### config.mk
export PLATFORM = ihp-sg13g2
export DESIGN_NAME = lap_stopwatch_flat
export DESIGN_NICKNAME = d
export VERILOG_FILES = /design/src/rtl/lap_stopwatch_if.sv /design/src/rtl/lap_stopwatch.sv /design/src/flat_wrapper.sv
export SDC_FILE = /design/constraint.sdc
export NUM_CORES = 1
export LEC_CHECK = 0
export ABC_AREA = 1
export BUFFER_PORTS_ARGS = -buffer_cell sg13g2_buf_4
export CORE_ASPECT_RATIO = 0.6
export CORE_UTILIZATION = 35
export DETAILED_ROUTE_END_ITERATION = 16
export PLACE_DENSITY_LB_ADDON = 0.12
export SLEW_MARGIN = 20
export SYNTH_ARGS = -nofsm -noshare
export SYNTH_HDL_FRONTEND = slang
export SYNTH_SLANG_ARGS = --single-unit
### constraint.sdc
create_clock -name clk -period 1.5 [get_ports clk]
set_input_delay 0.15 -clock clk [delete_from_list [all_inputs] [get_ports clk]]
set_output_delay 0.15 -clock clk [all_outputs]
set_load 0.005 [all_outputs]
### src/rtl/lap_stopwatch_if.sv
// Pin bundle between the board's button debouncers / segment decoders and lap_stopwatch.
// Inputs are synchronous levels and every output is valid on every cycle; there is no valid/ready handshake.
interface lap_stopwatch_if #(
   parameter int DIGITS = 4
);
   logic                  start_stop;
   logic                  lap;
   logic                  clear;
   logic [4*DIGITS-1:0]   disp;
   logic [4*DIGITS-1:0]   live;
   logic                  running;
   logic                  frozen;
   logic                  ovf;
   logic [1:0]            state_dbg;

   modport master (
      output start_stop, lap, clear,
      input  disp, live, running, frozen, ovf, state_dbg
   );

   modport slave (
      input  start_stop, lap, clear,
      output disp, live, running, frozen, ovf, state_dbg
   );
endinterface

### src/rtl/lap_stopwatch.sv
// BCD stopwatch with prescaler, start/stop, lap freeze and clear.
// Define LAP_STOPWATCH_AUTOSTOP_EN to halt at all 9s on overflow instead of wrapping.
module lap_stopwatch #(
   parameter int DIGITS = 4,
   parameter int DIV    = 500000
) (
   input  logic            clk,
   input  logic            nrst,
   lap_stopwatch_if.slave  bus
);
   localparam int W  = 4 * DIGITS;
   localparam int PW = (DIV > 2) ? $clog2(DIV) : 1;
   localparam logic [PW-1:0] PRESC_LAST = PW'(DIV - 1);

   typedef enum logic [1:0] {
      ST_STOP = 2'd0,
      ST_RUN  = 2'd1,
      ST_OVF  = 2'd2
   } state_t;

   state_t          state, state_n;
   logic            ss_q, lap_q;
   logic [PW-1:0]   presc, presc_n;
   logic [W-1:0]    digits, digits_n;
   logic [W-1:0]    lap_reg, lap_n;
   logic [W-1:0]    disp_r, disp_n;
   logic            frozen, frozen_n;
   logic            ovf, ovf_n;

   logic            ss_edge, lap_edge, tick;
   logic [W-1:0]    digits_inc;
   logic [DIGITS:0] carry;

   assign ss_edge  = bus.start_stop & ~ss_q;
   assign lap_edge = bus.lap & ~lap_q;
   assign tick     = (state == ST_RUN) && (presc == PRESC_LAST);

   // Ripple increment: a digit rolls 9 -> 0 and passes the carry upward.
   assign carry[0] = 1'b1;
   for (genvar i = 0; i < DIGITS; i++) begin : g_digit
      logic [3:0] d;
      assign d = digits[4*i +: 4];
      assign digits_inc[4*i +: 4] = carry[i] ? ((d == 4'd9) ? 4'd0 : d + 4'd1) : d;
      assign carry[i+1] = carry[i] & (d == 4'd9);
   end

   always_comb begin
      state_n  = state;
      presc_n  = presc;
      digits_n = digits;
      lap_n    = lap_reg;
      frozen_n = frozen;
      ovf_n    = ovf;

      if (bus.clear) begin
         state_n  = ST_STOP;
         presc_n  = '0;
         digits_n = '0;
         lap_n    = '0;
         frozen_n = 1'b0;
         ovf_n    = 1'b0;
      end else begin
         case (state)
            ST_STOP: begin
               if (ss_edge) begin
                  state_n = ST_RUN;
                  presc_n = '0;
               end
            end
            ST_RUN: begin
               presc_n = tick ? '0 : presc + PW'(1);
               if (tick) begin
                  digits_n = digits_inc;
                  if (carry[DIGITS]) begin
                     ovf_n = 1'b1;
`ifdef LAP_STOPWATCH_AUTOSTOP_EN
                     digits_n = digits;
                     state_n  = ST_OVF;
`endif
                  end
               end
               // A stop edge still lets a coincident tick count first.
               if (ss_edge && (state_n == ST_RUN)) begin
                  state_n = ST_STOP;
               end
            end
            default: begin
               state_n = state;
            end
         endcase

         if (lap_edge) begin
            if (frozen) begin
               frozen_n = 1'b0;
            end else begin
               lap_n    = digits;
               frozen_n = 1'b1;
            end
         end
      end

      disp_n = frozen_n ? lap_n : digits_n;
   end

   always_ff @(posedge clk or negedge nrst) begin
      if (!nrst) begin
         state   <= ST_STOP;
         ss_q    <= 1'b0;
         lap_q   <= 1'b0;
         presc   <= '0;
         digits  <= '0;
         lap_reg <= '0;
         disp_r  <= '0;
         frozen  <= 1'b0;
         ovf     <= 1'b0;
      end else begin
         state   <= state_n;
         ss_q    <= bus.start_stop;
         lap_q   <= bus.lap;
         presc   <= presc_n;
         digits  <= digits_n;
         lap_reg <= lap_n;
         disp_r  <= disp_n;
         frozen  <= frozen_n;
         ovf     <= ovf_n;
      end
   end

   assign bus.disp      = disp_r;
   assign bus.live      = digits;
   assign bus.running   = (state == ST_RUN);
   assign bus.frozen    = frozen;
   assign bus.ovf       = ovf;
   assign bus.state_dbg = state;
endmodule

### src/flat_wrapper.sv
// flat-port wrapper written by rule: the top's interface ports become plain ports
module lap_stopwatch_flat 
#(
   parameter int DIGITS = 4,
   parameter int DIV    = 500000
)
  (clk, nrst, bus_start_stop, bus_lap, bus_clear, bus_disp, bus_live, bus_running, bus_frozen, bus_ovf, bus_state_dbg);
  lap_stopwatch_if #(.DIGITS(DIGITS)) bus_i ();
  input  logic clk;
  input  logic nrst;
  input wire logic [$bits(bus_i.start_stop)-1:0] bus_start_stop;
  input wire logic [$bits(bus_i.lap)-1:0] bus_lap;
  input wire logic [$bits(bus_i.clear)-1:0] bus_clear;
  output wire logic [$bits(bus_i.disp)-1:0] bus_disp;
  output wire logic [$bits(bus_i.live)-1:0] bus_live;
  output wire logic [$bits(bus_i.running)-1:0] bus_running;
  output wire logic [$bits(bus_i.frozen)-1:0] bus_frozen;
  output wire logic [$bits(bus_i.ovf)-1:0] bus_ovf;
  output wire logic [$bits(bus_i.state_dbg)-1:0] bus_state_dbg;
  assign bus_i.start_stop = bus_start_stop;
  assign bus_i.lap = bus_lap;
  assign bus_i.clear = bus_clear;
  assign bus_disp = bus_i.disp;
  assign bus_live = bus_i.live;
  assign bus_running = bus_i.running;
  assign bus_frozen = bus_i.frozen;
  assign bus_ovf = bus_i.ovf;
  assign bus_state_dbg = bus_i.state_dbg;
  lap_stopwatch #(.DIGITS(DIGITS), .DIV(DIV)) u_core (.clk(clk), .nrst(nrst), .bus(bus_i));
endmodule
==> summary.md <==
| Metric | Value |
|---|---|
| Die height | about 140 um |
| Fin crit share | 105% |
| Yosys reg bits | 72 |
| Critical path arrival | 1.75 ns |
| Final core utilization | 51.7% |
| Vias per cell | 5.69 |
| Sequential area share after synthesis | 58.3% |
| GR Util All Layers | 6.51% |
| Layout area overhead | 42.2% |
| RSZ-0062 raised after global routing | yes |
| Ant. Diodes | 0 |
| Fin cells | ~550 |
| Crit start category | register |
| Largest net degree at the start of global routing | 17 |
| Clock skew | approximately 0.0087 ns |
| Max FFs per register | 19 |
| Standard-cell row count | 26 |
| GRT overflow | 0 |
| Share of layout cells above drive strength 1 | 25.2% |
| Fmax | 633 MHz |
| Crit path max fanout | 3 |
| Starting Density | 36.3% |
| Worst Tran Pin Value | 0.375 ns |
| Area share of the largest cell type after synthesis | 58.3% |
| CP peak stage delay | between 0.15 and 0.2 ns |
| Maximum level of the CTS H-tree | 4 |
| Routed wire length | 13.4 mm |
| Power Density | 614 mW/mm2 |
| Cell chosen for the clock root | buf_8 |
| Failing checks | max-fanout violations, negative setup slack |
| # DRC | 0 |
| Final WS setup | -0.0804 ns |
| Final setup fails | 13 |
| DIE AREA | around 0.028 mm2 |
| Clock Latency Late Sink | 0.30 ns |
| Req. time, crit path | 1.67 ns |
| Max_cap viols | 0 |
| Crit-path slowest cell | dfrbpq_2 |
| Max-slew violations | 0 |
| Syn Area/Cell | approximately 16 um2 |
| Tot Pwr | 5.28 mW |
| Netlist cell types | 26 |
| Die W | 205 um |
| Maximum vdd drop | approximately 8.2 mV |
| CP Class | register to register |
| Status | complete, but fails checks |
| Dpl cells | approximately 480 |
| Maximum clock insertion buffer count | 2 |
| GRT Metal2 Usage | 12.5% |
| DR WL/cell | around 24 um |
| First-pass GRT wire length | between 20 and 25 mm |
| CTS clk-pin slew, worst paths | ~0.03 ns |
| Count leader, synth | dfrbpq_1 |
| Main synth FF type | dfrbpq_1 |
| Vias in the first global route | ~3,300 |
| Antenna violations before repair | 0 |
| IO buf count | 40 |
| Worst hold path class | input pin to register |
| CORE AREA | 0.0167 mm2 |
| Crit path cell chain | nand2_2, nor2_2, buf_2, and2_1, nand3_1, nor2_2, nand4_1, nor2_2, nand3_1, nand2b_2, nand2_1, nand3_1, o21ai_1 |
| CTS Buf Count | 17 |
| Largest Register | u_core.presc |
| Drt initial violations | 185 |
| Final ANT Viol Nets | 0 |
| Metal3 Use GR | between 10% and 20% |
| Most frequent cells after synthesis | dfrbpq_1, inv_1, nor2_1 |
| Synth Instances | 367 |
| Dominant cells by area after synthesis | dfrbpq_1, nor2_1, o21ai_1 |
| Sink Count | 72 |
| Relative slew slack | between 80% and 90% |
| Leakage Power | 562 nW |
| Max-fanout violation count | 1 |
| Pre-Repair DR Iteration Count | 4 |
| # Taps | 0 |
| I/O pin count | 42 |
| Fin nets | 550 |
| GRT Metal4 Usage | less than 1% |
| Syn Std Cell Area | 0.00605 mm2 |
| Period minus WS final | 1.58 ns |
| Post-DP HPWL | roughly 9.7 mm |
| Syn Nets | 372 |
| Leading area contributor after synthesis | dfrbpq_1 |
| Final hold viol count | 0 |
| Via count | 3,133 |
| GRT Max-Usage Layer | Metal3 |
| Pre-CTS setup slack | -0.139 ns |
| CP Capture Type | register |
| TritonCTS clock tree | done |
| Final RePlAce weighted congestion | 0.477 |
| Warnings, synthesis | 1 |
worst max-delay path, delay by kind of cell (launching register included):
family,cells,cell delay [ns]
flip-flops,1,0.19
AND/OR/NAND/NOR,11,1.10
buffers and inverters,1,0.11
AO/OA/AOI/OAI,1,0.06
repair_timing:
action | CTS | global route
hold buffers | 2 | 0
setup buffers | 14 | 35
pin swaps | 21 | 28
resized for setup | 15 | 42
hold endpoints to repair | 2 | 0
setup endpoints to repair | 18 | 30
final cells by class:
cell class / count / area, um2
clock buffer: 17 / 749
clock inverter: 8 / 43.5
fill: 942 / 8050
inverter: 52 / 299
multi-input combinational: 230 / 2330
sequential: 72 / 3540
tie: 1 / 7.26
timing repair buffer: 171 / 1630
report_power, final:
| group | internal, mW | switching [mW] |
|---|---|---|
| combinational | 0.132 | 0.157 |
| clock | 1.61 | 0.672 |
| sequential | 2.70 | 0.0176 |
cells in the final DEF (no fill, tap or decap), types with 2 or more instances in the layout:
cell type	instances
inv_2	6
a21oi_1	22
mux2_1	9
buf_8	4
nor2_2	14
nand3_1	18
buf_2	15
nand2b_1	3
o21ai_1	32
dlygate4sd3_1	2
buf_16	16
dfrbpq_1	66
inv_1	53
nor3_2	10
buf_1	110
nor3_1	15
buf_4	41
and2_1	6
nor4_2	5
nand2_1	28
nand2_2	11
nor2b_1	4
a21oi_2	9
nand4_1	9
dfrbpq_2	6
nor2_1	29
metal layers:
| metal | share of wire (%) | wire length [um] | vias up |
|---|---|---|---|
| Metal5 | 0 | 0 | - |
| Metal4 | 1.9 | 252 | 0 |
| Metal3 | 55 | 7370 | 50 |
| Metal2 | 43 | 5800 | 1444 |
| Metal1 | - | - | 1639 |
logic make-up (layout without fill, tap and decap cells):
logic type	count (synthesis)	in the layout	share of synthesized area [%]
DFF	72	72	58.3
buffers and inverters	64	248	6.57
xor gates and xnor gates	1	1	0.240
and+or+nand+nor	155	155	22.2
AOI/OAI and AO/OA	65	65	9.83
muxes	9	9	2.70
other	1	1	0.120
worst paths after layout:
check / slack (ns) / start / cells after the start / endpoint
setup reg to reg: -0.08 / u_core.presc[1] / 13 / u_core.presc[15]
min in group asynchronous: 0.06 / nrst / 1 / u_core.bus.disp[14]
hold reg to reg: 0.30 / u_core.bus.ovf / 2 / u_core.bus.ovf
hold / removal: 0.03 / bus_clear / 2 / u_core.bus.ovf
max in group asynchronous: 0.96 / nrst / 3 / u_core.presc[14]
setup / recovery: -0.08 / u_core.presc[1] / 13 / u_core.presc[15]
through the flow:
stage	hold WS, ns	instance area [um2]	setup TNS (ns)
6_report	0.0294	8600	-0.533
5_1_grt	0.0191	8600	-3.07
4_1_cts	0.0291	8190	-0.224
3_5_place_dp	0.246	7170	-1.08
3_3_place_gp	0.245	7170	-0.522
2_1_floorplan	0.182	6050	-0.0250
No activity file was read; power rests on OpenSTA's default activity.
